### src/rtl/stack_queue_ctrl.sv
// rtl/stack_queue_ctrl.sv - two-requester arbiter/sequencer for a shared LIFO/FIFO/buffer storage unit
// Optional STQ_CTRL_ERR_RSP_EN: grant illegal ops and answer them with an error response.
module stack_queue_ctrl #(
    parameter int DW     = 8,
    parameter int RD_LAT = 1
) (
    input  logic            CLK,
    input  logic            reset_n,
    input  logic [1:0]      req_valid,
    input  logic [1:0]      req_op,
    input  logic [2*DW-1:0] req_data,
    output logic [1:0]      req_ready,
    output logic            rsp_valid,
    output logic            rsp_id,
    output logic [DW-1:0]   rsp_data,
    output logic            rsp_err,
    input  logic            cfg_valid,
    input  logic [1:0]      cfg_mode,
    output logic            cfg_ready,
    output logic [1:0]      st_mode,
    output logic            st_en_lifo,
    output logic            st_en_fifo,
    output logic            st_en_buffer,
    output logic [DW-1:0]   st_din,
    output logic            st_push,
    output logic            st_pop,
    output logic            st_reset,
    input  logic            st_empty,
    input  logic            st_full,
    input  logic [DW-1:0]   st_dout,
    output logic            busy
);

    typedef enum logic [2:0] {
        S_IDLE, S_ISSUE, S_WAIT_RD, S_RESP, S_CLEAR, S_RECONF
    } state_t;

    localparam logic [1:0] LAT_INIT = 2'(RD_LAT - 1);

    state_t      state, next_state;
    logic [1:0]  grant;
    logic [1:0]  op_ok;
    logic [1:0]  cand;
    logic        gnt_id;
    logic        rr;
    logic        op_q;
    logic        id_q;
    logic [1:0]  lat_cnt;
    logic [1:0]  mode_q;
    logic [2:0]  en_q;

    // BUFFER mode never refuses; otherwise status decides legality
    always_comb begin
        for (int i = 0; i < 2; i++) begin
            op_ok[i] = (st_mode == 2'd2) || (req_op[i] ? !st_empty : !st_full);
        end
    end

`ifdef STQ_CTRL_ERR_RSP_EN
    logic err_q;
    assign cand = req_valid;
`else
    assign cand = req_valid & op_ok;
`endif

    assign gnt_id = grant[1];

    always_comb begin
        next_state = state;
        grant      = 2'b00;
        cfg_ready  = 1'b0;
        case (state)
            S_IDLE: begin
                if (cfg_valid) begin
                    if (cfg_mode == 2'd3) cfg_ready = 1'b1;
                    else                  next_state = S_CLEAR;
                end else begin
                    // rr holds the last winner; on contention the other one goes
                    if (cand == 2'b11) grant = rr ? 2'b01 : 2'b10;
                    else               grant = cand;
`ifdef STQ_CTRL_ERR_RSP_EN
                    if (grant != 2'b00 && op_ok[gnt_id]) next_state = S_ISSUE;
`else
                    if (grant != 2'b00) next_state = S_ISSUE;
`endif
                end
            end
            S_ISSUE:   next_state = op_q ? S_WAIT_RD : S_IDLE;
            S_WAIT_RD: if (lat_cnt == 2'd0) next_state = S_RESP;
            S_RESP:    next_state = S_IDLE;
            S_CLEAR:   next_state = S_RECONF;
            S_RECONF: begin
                next_state = S_IDLE;
                cfg_ready  = 1'b1;
            end
            default:   next_state = S_IDLE;
        endcase
    end

    always_ff @(posedge CLK or negedge reset_n) begin
        if (!reset_n) begin
            state    <= S_IDLE;
            rr       <= 1'b1;
            op_q     <= 1'b0;
            id_q     <= 1'b0;
            lat_cnt  <= 2'd0;
            mode_q   <= 2'd0;
            en_q     <= 3'b001;
            st_mode  <= 2'd0;
            st_reset <= 1'b1;
            st_din   <= '0;
            rsp_data <= '0;
            rsp_id   <= 1'b0;
        end else begin
            state    <= next_state;
            st_reset <= (next_state == S_CLEAR);
            if (grant != 2'b00) rr <= gnt_id;
            if (state == S_IDLE && next_state == S_ISSUE) begin
                op_q   <= req_op[gnt_id];
                id_q   <= gnt_id;
                st_din <= gnt_id ? req_data[2*DW-1:DW] : req_data[DW-1:0];
            end
            if (state == S_ISSUE) lat_cnt <= LAT_INIT;
            else if (state == S_WAIT_RD && lat_cnt != 2'd0) lat_cnt <= lat_cnt - 2'd1;
            if (state == S_WAIT_RD && lat_cnt == 2'd0) begin
                rsp_data <= st_dout;
                rsp_id   <= id_q;
            end
`ifdef STQ_CTRL_ERR_RSP_EN
            if (state == S_IDLE && grant != 2'b00 && !op_ok[gnt_id]) begin
                rsp_data <= '0;
                rsp_id   <= gnt_id;
            end
`endif
            if (state == S_IDLE && next_state == S_CLEAR) mode_q <= cfg_mode;
            // enables drop for the clear cycle, then come back one-hot in the new mode
            if (next_state == S_CLEAR) begin
                en_q <= 3'b000;
            end else if (next_state == S_RECONF) begin
                en_q    <= 3'b001 << mode_q;
                st_mode <= mode_q;
            end
        end
    end

`ifdef STQ_CTRL_ERR_RSP_EN
    always_ff @(posedge CLK or negedge reset_n) begin
        if (!reset_n) err_q <= 1'b0;
        else          err_q <= (state == S_IDLE) && (grant != 2'b00) && !op_ok[gnt_id];
    end
    assign rsp_valid = (state == S_RESP) || err_q;
    assign rsp_err   = err_q;
`else
    assign rsp_valid = (state == S_RESP);
    assign rsp_err   = 1'b0;
`endif

    assign req_ready    = grant;
    assign st_push      = (state == S_ISSUE) && !op_q;
    assign st_pop       = (state == S_ISSUE) && op_q;
    assign st_en_lifo   = en_q[0];
    assign st_en_fifo   = en_q[1];
    assign st_en_buffer = en_q[2];
    assign busy         = (state != S_IDLE);

endmodule

### config.mk
export PLATFORM = ihp-sg13g2
export DESIGN_NAME = stack_queue_ctrl
export DESIGN_NICKNAME = d
export VERILOG_FILES = /design/src/rtl/stack_queue_ctrl.sv
export SDC_FILE = /design/constraint.sdc
export NUM_CORES = 1
export LEC_CHECK = 0
export BUFFER_PORTS_ARGS = -buffer_cell sg13g2_buf_2
export CAP_MARGIN = 0
export CORE_UTILIZATION = 50
export DETAILED_ROUTE_END_ITERATION = 8
export PLACE_DENSITY = 0.8
export SETUP_SLACK_MARGIN = 0.15
export SYNTH_ARGS = -nofsm -noshare
export SYNTH_HDL_FRONTEND = slang
export SYNTH_SLANG_ARGS = --single-unit
### constraint.sdc
create_clock -name CLK -period 1.3 [get_ports CLK]
set_input_delay 0.26 -clock CLK [delete_from_list [all_inputs] [get_ports CLK]]
set_output_delay 0.26 -clock CLK [all_outputs]
set_load 0.02 [all_outputs]
# == Yosys cells after proc, flatten, opt, wreduce, memory -nomap -nowiden ==
# Cells that the tools add are included.
# totals
wordCells,72
input_bits,35
output_inout_bits,31
reg_bits,33
# op_classes
shift,1
bitwise,2
order_cmp,1
n_mux,24
n_reduce_logical,20
n_addsub,1
n_eq_ne,11
# ops
operator,n
two-way mux 2 bit,9
two-way mux 3 bit,6
"== test 3 bit, second input constant",4
one-hot mux 3 bit (4 select lines),1
nonzero test 2 bit,5
two-way mux 8 bit,1
"== test 2 bit, second input constant",3
"== test 3 x 1 -> 1 bit, second input constant",2
"== test 3 x 2 -> 1 bit, second input constant",2
logical AND 1 bit,6
two-way mux 1 bit,6
logical NOT 1 bit,3
logical NOT 3 bit,1
nonzero test 3 bit,1
"<< shifter 1 x 2 -> 3 bit, first input constant",1
bitwise AND 2 bit,1
logical NOT 2 bit,1
logical OR 1 bit,2
"< comparator 1 x 2 -> 1 bit, second input constant",1
one-hot mux 1 bit (2 select lines),1
AND reduction 2 bit,1
"subtractor 2 x 1 -> 2 bit, second input constant",1
NOT 1 bit,1

# == Logic depth before layout (Yosys ltp) ==
# Gate-level depths: netlist of run 1.
# depth
ltp_word,15
ltp_mapped,6

# == Worst setup path before layout of run 1 ==
# OpenSTA, ideal clock, no wires.
# synth_path
path_type,input to output
from,input req_op[1]
to,output req_ready[0]
cell_stages,4
n_path_buf,1
path_slack_ns,0.203
required_time_ns,1.040
t_arrival_ns,0.837
path_cell_list,mux2_1 a21o_1 buf_1 and3_1
# synth_via
elab_chain_cells,9
# synth_rtl
item,line_no,source
start: declaration,10,"input logic [1:0] req_op,"
two-way mux 1 bit,55,op_ok[i] = (st_mode == 2'd2) || (req_op[i] ? !st_empty : !st_full);
logical OR 1 bit,55,
bitwise AND 2 bit,63,assign cand = req_valid & op_ok;
== test 2 bit,79,if (cand == 2'b11) grant = rr ? 2'b01 : 2'b10;
two-way mux 2 bit,79,
two-way mux 2 bit,74,if (cfg_valid) begin
two-way mux 2 bit,72,case (state)
two-way mux 2 bit,74,
two-way mux 2 bit,72,
end: declaration,12,"output logic [1:0] req_ready,"
# Every way passes these cells. The select of a mux whose other input is x is not followed.

# == Worst setup path after layout of run 1 ==
# layout_path
from,register state[0]
to,output req_ready[1]
# layout_via
elab_chain_cells,2
# layout_rtl
item,line_no,source
start: declaration,40,"state_t state, next_state;"
start signal: assignment,115,state <= next_state;
logical NOT 3 bit,72,
two-way mux 2 bit,72,
# Every way passes these cells.

==> results of run 1 <==
## power groups by stage
stage | registers, mW | logic [mW] | clock network, mW
after floorplan | 2.27 | 0.801 | 0
after global placement | 2.14 | 1.41 | 0
after detailed placement | 2.16 | 1.43 | 0
after CTS | 2.14 | 1.54 | 0.524
after global routing | 2.17 | 1.88 | 0.566
final | 2.14 | 1.73 | 0.515
## state kept, by name (all words and copies together) (netlist names)
name and cells:
id_q 1, en_q 3, rr 1, lat_cnt 2
rsp_data 8, state 3, rsp_id 1, st_reset 1
st_din 8, op_q 1, mode_q 2, st_mode 2
## worst max-delay path, delay by kind of cell, from the launching register on
kind / cells / cell delay (ps)
and+or+nand+nor: 3 / 480
DFF: 1 / 190
buffers and inverters: 1 / 90
## path summary, 6_finish.rpt
kind | start | to | slack (ps) | cells after the start
min in group asynchronous | reset_n | state[2] | 260 | 1
max reg2reg | state[0] | st_din[5] | 180 | 8
min reg2reg | en_q[2] | en_q[2] | 300 | 2
max in group asynchronous | reset_n | rsp_data[7] | 640 | 3
max | state[0] | req_ready[1] | 70 | 4
min | st_dout[7] | rsp_data[7] | 240 | 2
## cell usage after synthesis (3+ instances only)
library cell   n
dfrbpq_1      33
inv_1         19
nand4_1       19
mux2_1        13
nand3b_1      11
a221oi_1       9
buf_1          9
nand2_1        8
nor2_1         8
a21oi_1        7
nor4_1         5
a21o_1         4
nand3_1        4
o21ai_1        4
buf_2          3
nand2b_1       3
## placed cells by master, fill, tap and decap left out, types with 2 or more instances in the layout
cell type / n
buf_8: 10
dfrbpq_1: 30
buf_2: 72
nand2b_2: 2
nand4_1: 19
nand3b_1: 11
o21ai_1: 4
buf_1: 18
inv_1: 23
nand3_1: 4
and3_1: 2
a21o_1: 4
mux2_1: 13
a21oi_1: 7
buf_4: 12
nor2_1: 7
a22oi_1: 2
dfrbpq_2: 3
nor4_1: 2
nand2_1: 7
nor4_2: 4
inv_2: 2
a221oi_1: 9
## area by class of cell
cell class / instances / share of cell area
clock buffer: 9 / 0.0308
clock inverter: 7 / 0.00897
inverter: 19 / 0.0265
multi-input combinational: 105 / 0.300
sequential: 33 / 0.382
tie: 1 / 0.00171
timing repair buffer: 103 / 0.250
## cells by family (layout without fill, tap and decap cells)
family | after synthesis | count (layout) | synth area share
AO/OA/AOI/OAI | 26 | 26 | 0.0974
buffers and inverters | 35 | 138 | 0.0875
flip-flops | 33 | 33 | 0.520
multiplexers | 13 | 13 | 0.0758
other | 1 | 1 | 0.00233
AND/OR/NAND/NOR | 66 | 66 | 0.217
## layer usage
| metal | global-route usage | part of all wire | wire length [um] | vias up |
|---|---|---|---|---|
| Metal5 | 0 | 0 | 0 | - |
| Metal4 | 0.000373 | 0.037 | 264 | 0 |
| Metal3 | 0.121 | 0.44 | 3140 | 59 |
| Metal2 | 0.196 | 0.52 | 3730 | 740 |
| Metal1 | - | - | - | 854 |
## per-stage QoR
stage | power, mW | cells | area, um2 | setup slack, ps
3_5_place_dp | 3.59 | 248 | 3760 | -17.0
6_report | 4.38 | 277 | 4250 | 66.6
5_1_grt | 4.62 | 277 | 4250 | 4.40
4_1_cts | 4.20 | 272 | 4040 | 34.4
3_3_place_gp | 3.55 | 248 | 3760 | 62.7
2_1_floorplan | 3.07 | 174 | 3110 | 203
## what timing repair did
action                                  in CTS  in global routing
endpoints found under the hold margin        0                  0
pin swaps                                    6                 14
resized for setup                           12                 29
endpoints found under the setup margin      15                 28
setup buffers                                8                  5
hold buffers                                 0                  0
==> impl_metrics.ini, run 1 <==
[outcome]
status = completed

[setup_path]
arrival_ps = 970
crit_path_top_delay_cell = dfrbpq_2
max_stage_delay_ps = 190
path_max_fanout = 2
crit_required_ps = 1040
crit_chain = nor4_2, and2_2, and3_1, buf_8
end_kind = output pin
start_kind = flop
critPathKind = reg2out

[routing]
firstDrtPassIters = 4
vias_per_cell = 5.97
antenna_left = 0
drtIter0Drc = 104
via_count = 1653
drc = 0
wl_per_cell_um = 25.8
drt_wl_total_um = 7140

[logic_synthesis]
synthesis.area_mm2 = 0.00311
yosys-top-cells-area = dfrbpq_1, mux2_1, nand4_1, nand3b_1, a221oi_1
yosysUniqueCellTypes = 26
yosys_warnings = 1
synth_area_leader_cell = dfrbpq_1
synthFlopType = dfrbpq_1
synth_fp_nets = 209
ys_ff_latch = 33
ys_seq_area_frac = 0.520
synth_top_area_share = 0.520
syn_inst = 174
syn_avg_cell_area_um2 = 17.9

[power_and_ir_drop]
internal_power_mw = 3.09
ir_drop_uv = 6620
pwr-share-comb = 0.395
p_per_area_mw_per_mm2 = 1030
p_seq_frac = 0.488
swShare = 0.295
switching_power_mw = 1.29
leakagePower_nw = 137
p_clk_frac = 0.118

[hold_path]
hold_class = in2reg

[clocking]
clk_latency_ps = 220
cts-htree-levels = 3
cts_num_sinks = 33
cts_root_buffer = buf_4
path_clk_slew_ps = 40
cts_buffer_depth = 2
cts_tree = built
numCtsBuffers = 9

[placed_design]
port-buffer-count = 64
hpwl_um = 5450
gp_congestion = 0.562

[floorplanning]
die_x_um = 114
start_util = 0.526
die_area_mm2 = 0.0130
core.rowCount = 20
io_pins = 66
nWellTaps = 0
die_h_um = 114
core_area_mm2 = 0.00591

[timing]
min_period_ps = 1230
hold-worst-slack_ps = 240
max_freq_mhz = 811
rsz0062_at_grt = yes
finalSetupTns_ps = 0
slew_headroom = 0.906
finalHoldViolations = 0
fin_skew_ps = 8.05
maxSlewViolCount = 0
tightest_slew_ps = 236
drv_fanout = 0
post-route-period-util = 0.949
finalSetupViolations = 0

[cells_and_area]
finish.utilization = 0.718
drive_above_1_share = 0.397
multiInputGateArea_mm2 = 0.00127
fillCellCount = 264
syn2layout_area_growth_pct = 36.5
regArea_mm2 = 0.00162
n_antenna_cell = 0
num-nets-final = 307

[global_route]
grt_pass1_wl_um = 10900
antenna_found_initial = 0
grt_pass1_vias = 1720
grt.total_usage = 0.0771
grt_start_max_net_pins = 9
grt_overflow = 0

[job]
cap_violations = 0
(Power assumes the default switching activity.)
==> inputs of run 2 (changes only) <==
--- a/config.mk
+++ b/config.mk
@@ -9,8 +9,9 @@
 export CAP_MARGIN = 0
 export CORE_UTILIZATION = 50
 export DETAILED_ROUTE_END_ITERATION = 8
-export PLACE_DENSITY = 0.8
+export PLACE_DENSITY_LB_ADDON = 0.1
 export SETUP_SLACK_MARGIN = 0.15
 export SYNTH_ARGS = -nofsm -noshare
 export SYNTH_HDL_FRONTEND = slang
 export SYNTH_SLANG_ARGS = --single-unit
+export TNS_END_PERCENT = 50
==> constraint.sdc (replaced) <==
create_clock -name CLK -period 1.2 [get_ports CLK]
set_input_delay 0.24 -clock CLK [delete_from_list [all_inputs] [get_ports CLK]]
set_output_delay 0.24 -clock CLK [all_outputs]
set_load 0.02 [all_outputs]
==> run 2 against run 1 <==
The flow now finishes with violations (setup timing); via count is 4.3% higher; combinational power rose by 14%; hold slack got worse by 31 ps; first-iteration DRC count is 4.8% higher; sequential share of layout area is 0.71 points lower; wire length grew 1.3%; highest routed layer unchanged; worst setup slack got worse by 75 ps; register-to-register slack got worse by 30 ps; die area did not move; critical path depth unchanged; final cell count down 0.36%; critical endpoint unchanged.
==> impl_metrics.ini, run 2 (same netlist as run 1, synthesis figures left out) <==
[outcome]
status = finished with violations
violations = setup timing

[global_route]
grt_overflow = 0
grt_pass1_vias = 1649
grt.total_usage = 0.0786
grt_start_max_net_pins = 9
grt_pass1_wl_um = 10900
antenna_found_initial = 0

[setup_path]
crit_required_ps = 960
cp-startpoint = state[2]
path_max_fanout = 2
max_stage_delay_ps = 190
r2r_start = state[2]
end_kind = output pin
crit_path_top_delay_cell = dfrbpq_2
cp_top_family = simple AND/OR/NAND/NOR gates
start_kind = flop
crit_end = req_ready[1]
path_buf_inv = 1
critPathKind = reg2out
arrival_ps = 970
r2r_end = st_din[5]
r2r_cells = 7
crit_chain = nor4_2, and2_2, and3_2, buf_8
crit_cells = 4
rrSetupSlack_ps = 150

[routing]
drc = 0
vias_per_cell = 6.25
wl_metal2_um = 4040
metal3_length_um = 2880
via_count = 1724
firstDrtPassIters = 4
drt_wl_total_um = 7230
wl_per_cell_um = 26.2
antenna_left = 0
drtIter0Drc = 109
wl_metal4_um = 317

[clocking]
path_clk_slew_ps = 40
cts_tree = built
numCtsBuffers = 9
cts_num_sinks = 33
cts-htree-levels = 3
cts_buffer_depth = 2
clk_latency_ps = 220
cts_root_buffer = buf_4

[timing]
min_period_ps = 1210
fin_skew_ps = 7.21
finalHoldViolations = 0
max_freq_mhz = 828
hold-worst-slack_ps = 209
maxSlewViolCount = 0
rsz0062_at_grt = yes
tightest_slew_ps = 261
finalSetupViolations = 1
slew_headroom = 0.896
post-route-period-util = 1.01
setup_slack_ps = -8.44
drv_fanout = 0

[placed_design]
gp_congestion = 0.501
port-buffer-count = 64
place_ws_ps = -12.3
hpwl_um = 5650

[power_and_ir_drop]
ir_drop_uv = 16200
leakagePower_nw = 136
p_per_area_mw_per_mm2 = 1120

[cells_and_area]
num-nets-final = 306
regArea_mm2 = 0.00162
layout_common_cells = buf_2, dfrbpq_1, inv_1
syn2layout_area_growth_pct = 39.1
n_antenna_cell = 0
fillCellCount = 266
largestRegisters = rsp_data: 8 flops, st_din: 8 flops
multiInputGateArea_mm2 = 0.00128
drive_above_1_share = 0.399
final_common_cell = buf_2

[hold_path]
hold_class = in2reg
hp-start = st_dout[0]

[floorplanning]
start_util = 0.526
io_pins = 66
nWellTaps = 0
die_x_um = 114
die_area_mm2 = 0.0130
core.rowCount = 20
die_h_um = 114
core_area_mm2 = 0.00591

[job]
cap_violations = 0
[run 2: what timing repair did]
item / 4_1_cts / 5_1_grt
setup buffers: 7 / 4
endpoints found under the setup margin: 23 / 31
pin swaps: 4 / 17
gates resized for setup: 24 / 18
hold buffers: 0 / 0
[run 2: routing by layer]
metal	vias up	global-route usage	part of all wire
Metal2	803	0.216	0.56
Metal3	64	0.110	0.40
Metal5	-	0	0
Metal1	857	-	-
Metal4	0	0.00149	0.044
[run 2: final cells by class]
cell class,instances,share of cell area
Inverter,19,0.0247
Tie cell,1,0.00168
Clock inverter,7,0.00881
Timing Repair Buffer,102,0.264
Clock buffer,9,0.0302
Multi-Input combinational cell,105,0.296
Sequential cell,33,0.375
[run 2: worst min path at each step]
stage,endpoint,slack [ps],cells after the start
global route,rsp_data[2],190,2
CTS,rsp_data[0],200,2
finish,rsp_data[0],210,2
global placement,lat_cnt[1],270,2
floorplan,lat_cnt[1],260,2
detailed placement,lat_cnt[1],280,2
[run 2: power by group]
group | switching (mW) | internal, mW
Sequential | 0.174 | 2.14
Combinational | 0.981 | 0.993
Clock | 0.275 | 0.292
[run 2: through the flow]
stage	util	instance area, um2	total power [mW]	cells	setup TNS, ps
finish	0.731	4330	4.85	276	-8.44
detailed placement	0.643	3800	3.97	249	-12.3
CTS	0.701	4150	4.71	272	-76.0
floorplan	-	3110	3.33	174	0
global placement	0.643	3800	3.90	249	0
global route	0.731	4330	5.09	276	-130
==> inputs of run 3 (changes only) <==
==> constraint.sdc (replaced) <==
create_clock -name CLK -period 1.6 [get_ports CLK]
set_input_delay 0.32 -clock CLK [delete_from_list [all_inputs] [get_ports CLK]]
set_output_delay 0.32 -clock CLK [all_outputs]
set_load 0.02 [all_outputs]
==> run 3 against run 2 <==
First-iteration DRC count decreased by 3.7%; critical endpoint is now cfg_ready; die area is the same; largest power group unchanged; critical path type unchanged; global-route usage decreased by 0.57 points; the flow now finishes without violations.
==> impl_metrics.ini, run 3 (same netlist as run 1, synthesis figures left out) <==
[outcome]
status = completed

[clocking]
path_clk_slew_ps = 40
cts_num_sinks = 33
cts_tree = built
cts_buffer_depth = 2
cts-htree-levels = 3
numCtsBuffers = 9
cts_root_buffer = buf_4
clk_latency_ps = 220

[global_route]
grt_start_max_net_pins = 9
antenna_found_initial = 0
use_metal4 = 0
grt_pass1_vias = 1659
use_metal3 = 0.113
grt_pass1_wl_um = 10300
busiest_layer = Metal2
use_metal2 = 0.188
grt_overflow = 0
grt.total_usage = 0.0729

[routing]
wl_per_cell_um = 24.9
antenna_left = 0
firstDrtPassIters = 4
drt_wl_total_um = 6480
vias_per_cell = 5.87
via_count = 1527
drc = 0
drtIter0Drc = 105

[setup_path]
crit_required_ps = 1280
crit_path_top_delay_cell = dfrbpq_1
cp_top_family = simple AND/OR/NAND/NOR gates
max_stage_delay_ps = 200
crit_chain = buf_1, nor2_1, nand4_1, a21oi_1, buf_2
end_kind = output pin
arrival_ps = 1050
rrSetupSlack_ps = 330
critPathKind = reg2out
start_kind = flop
path_max_fanout = 8
path_buf_inv = 2

[cells_and_area]
num-nets-final = 290
postLayoutCellArea_mm2 = 0.00385
n_antenna_cell = 0
final_common_cell = buf_2
drive_above_1_share = 0.296
fillCellCount = 310
largestRegisters = rsp_data: 8 flops, st_din: 8 flops
syn2layout_area_growth_pct = 23.9
layout_common_cells = buf_2, dfrbpq_1, inv_1

[floorplanning]
die_area_mm2 = 0.0130
core_area_mm2 = 0.00591
start_util = 0.526
core.rowCount = 20
die_h_um = 114
io_pins = 66
nWellTaps = 0
die_x_um = 114

[timing]
drv_fanout = 0
rsz0062_at_grt = yes
post-route-period-util = 0.856
tightest_slew_ps = 317
slew_headroom = 0.874
max_freq_mhz = 730
finalHoldViolations = 0
fin_skew_ps = 4.32
finalSetupTns_ps = 0
min_period_ps = 1370
setup_slack_ps = 230
maxSlewViolCount = 0
finalSetupViolations = 0
hold-worst-slack_ps = 289

[job]
cap_violations = 0

[power_and_ir_drop]
leakagePower_nw = 148
p_per_area_mw_per_mm2 = 854
ir_drop_uv = 5690
finalPower_mw = 3.29

[placed_design]
place_ws_ps = 147
hpwl_um = 5220
port-buffer-count = 64
gp_congestion = 0.528
place_area_mm2 = 0.00368

[hold_path]
hold_class = reg2reg
[run 3: report_power, final]
| group | switching, mW | total (mW) | internal (mW) |
|---|---|---|---|
| combinational | 0.642 | 1.14 | 0.498 |
| clock | 0.196 | 0.415 | 0.219 |
| sequential | 0.138 | 1.74 | 1.60 |
| total | 0.976 | 3.29 | 2.31 |
[run 3: what timing repair did]
action                     CTS  global route
setup buffers                0             1
hold buffers                 0             0
setup endpoints to repair    0             3
resized for setup            0             1
[run 3: path summary, 6_finish.rpt]
path | start | end | cells after the start
setup / recovery | state[0] | cfg_ready | 5
hold / removal | lat_cnt[1] | lat_cnt[1] | 2
setup reg to reg | state[2] | st_din[0] | 6
hold reg to reg | lat_cnt[1] | lat_cnt[1] | 2
max in group asynchronous | reset_n | lat_cnt[0] | 3
min in group asynchronous | reset_n | en_q[2] | 1
[run 3: stage by stage]
stage | cells | util
finish | 260 | 0.652
global route | 260 | 0.652
floorplan | 174 | -
global placement | 243 | 0.621
detailed placement | 243 | 0.621
CTS | 259 | 0.650
[run 3: routing by layer]
layer,vias up,routed length (um)
Metal1,818,-
Metal2,681,3470
Metal3,28,2880
Metal4,0,136
Metal5,-,0
[run 3: tightest hold or removal path, cell delays in order (launching register included)]
cell and delay [ps]:
dfrbpq_1 180, inv_1 40, a21oi_1 30
[run 3: cell type report]
type                       instances  area [um2]  area share
timing repair buffer              86         744       0.193
tie                                1        7.26     0.00188
clock inverter                     7        38.1     0.00989
sequential                        33        1620       0.419
multi-input combinational        105        1210       0.315
clock buffer                       9         131      0.0339
inverter                          19         103      0.0268
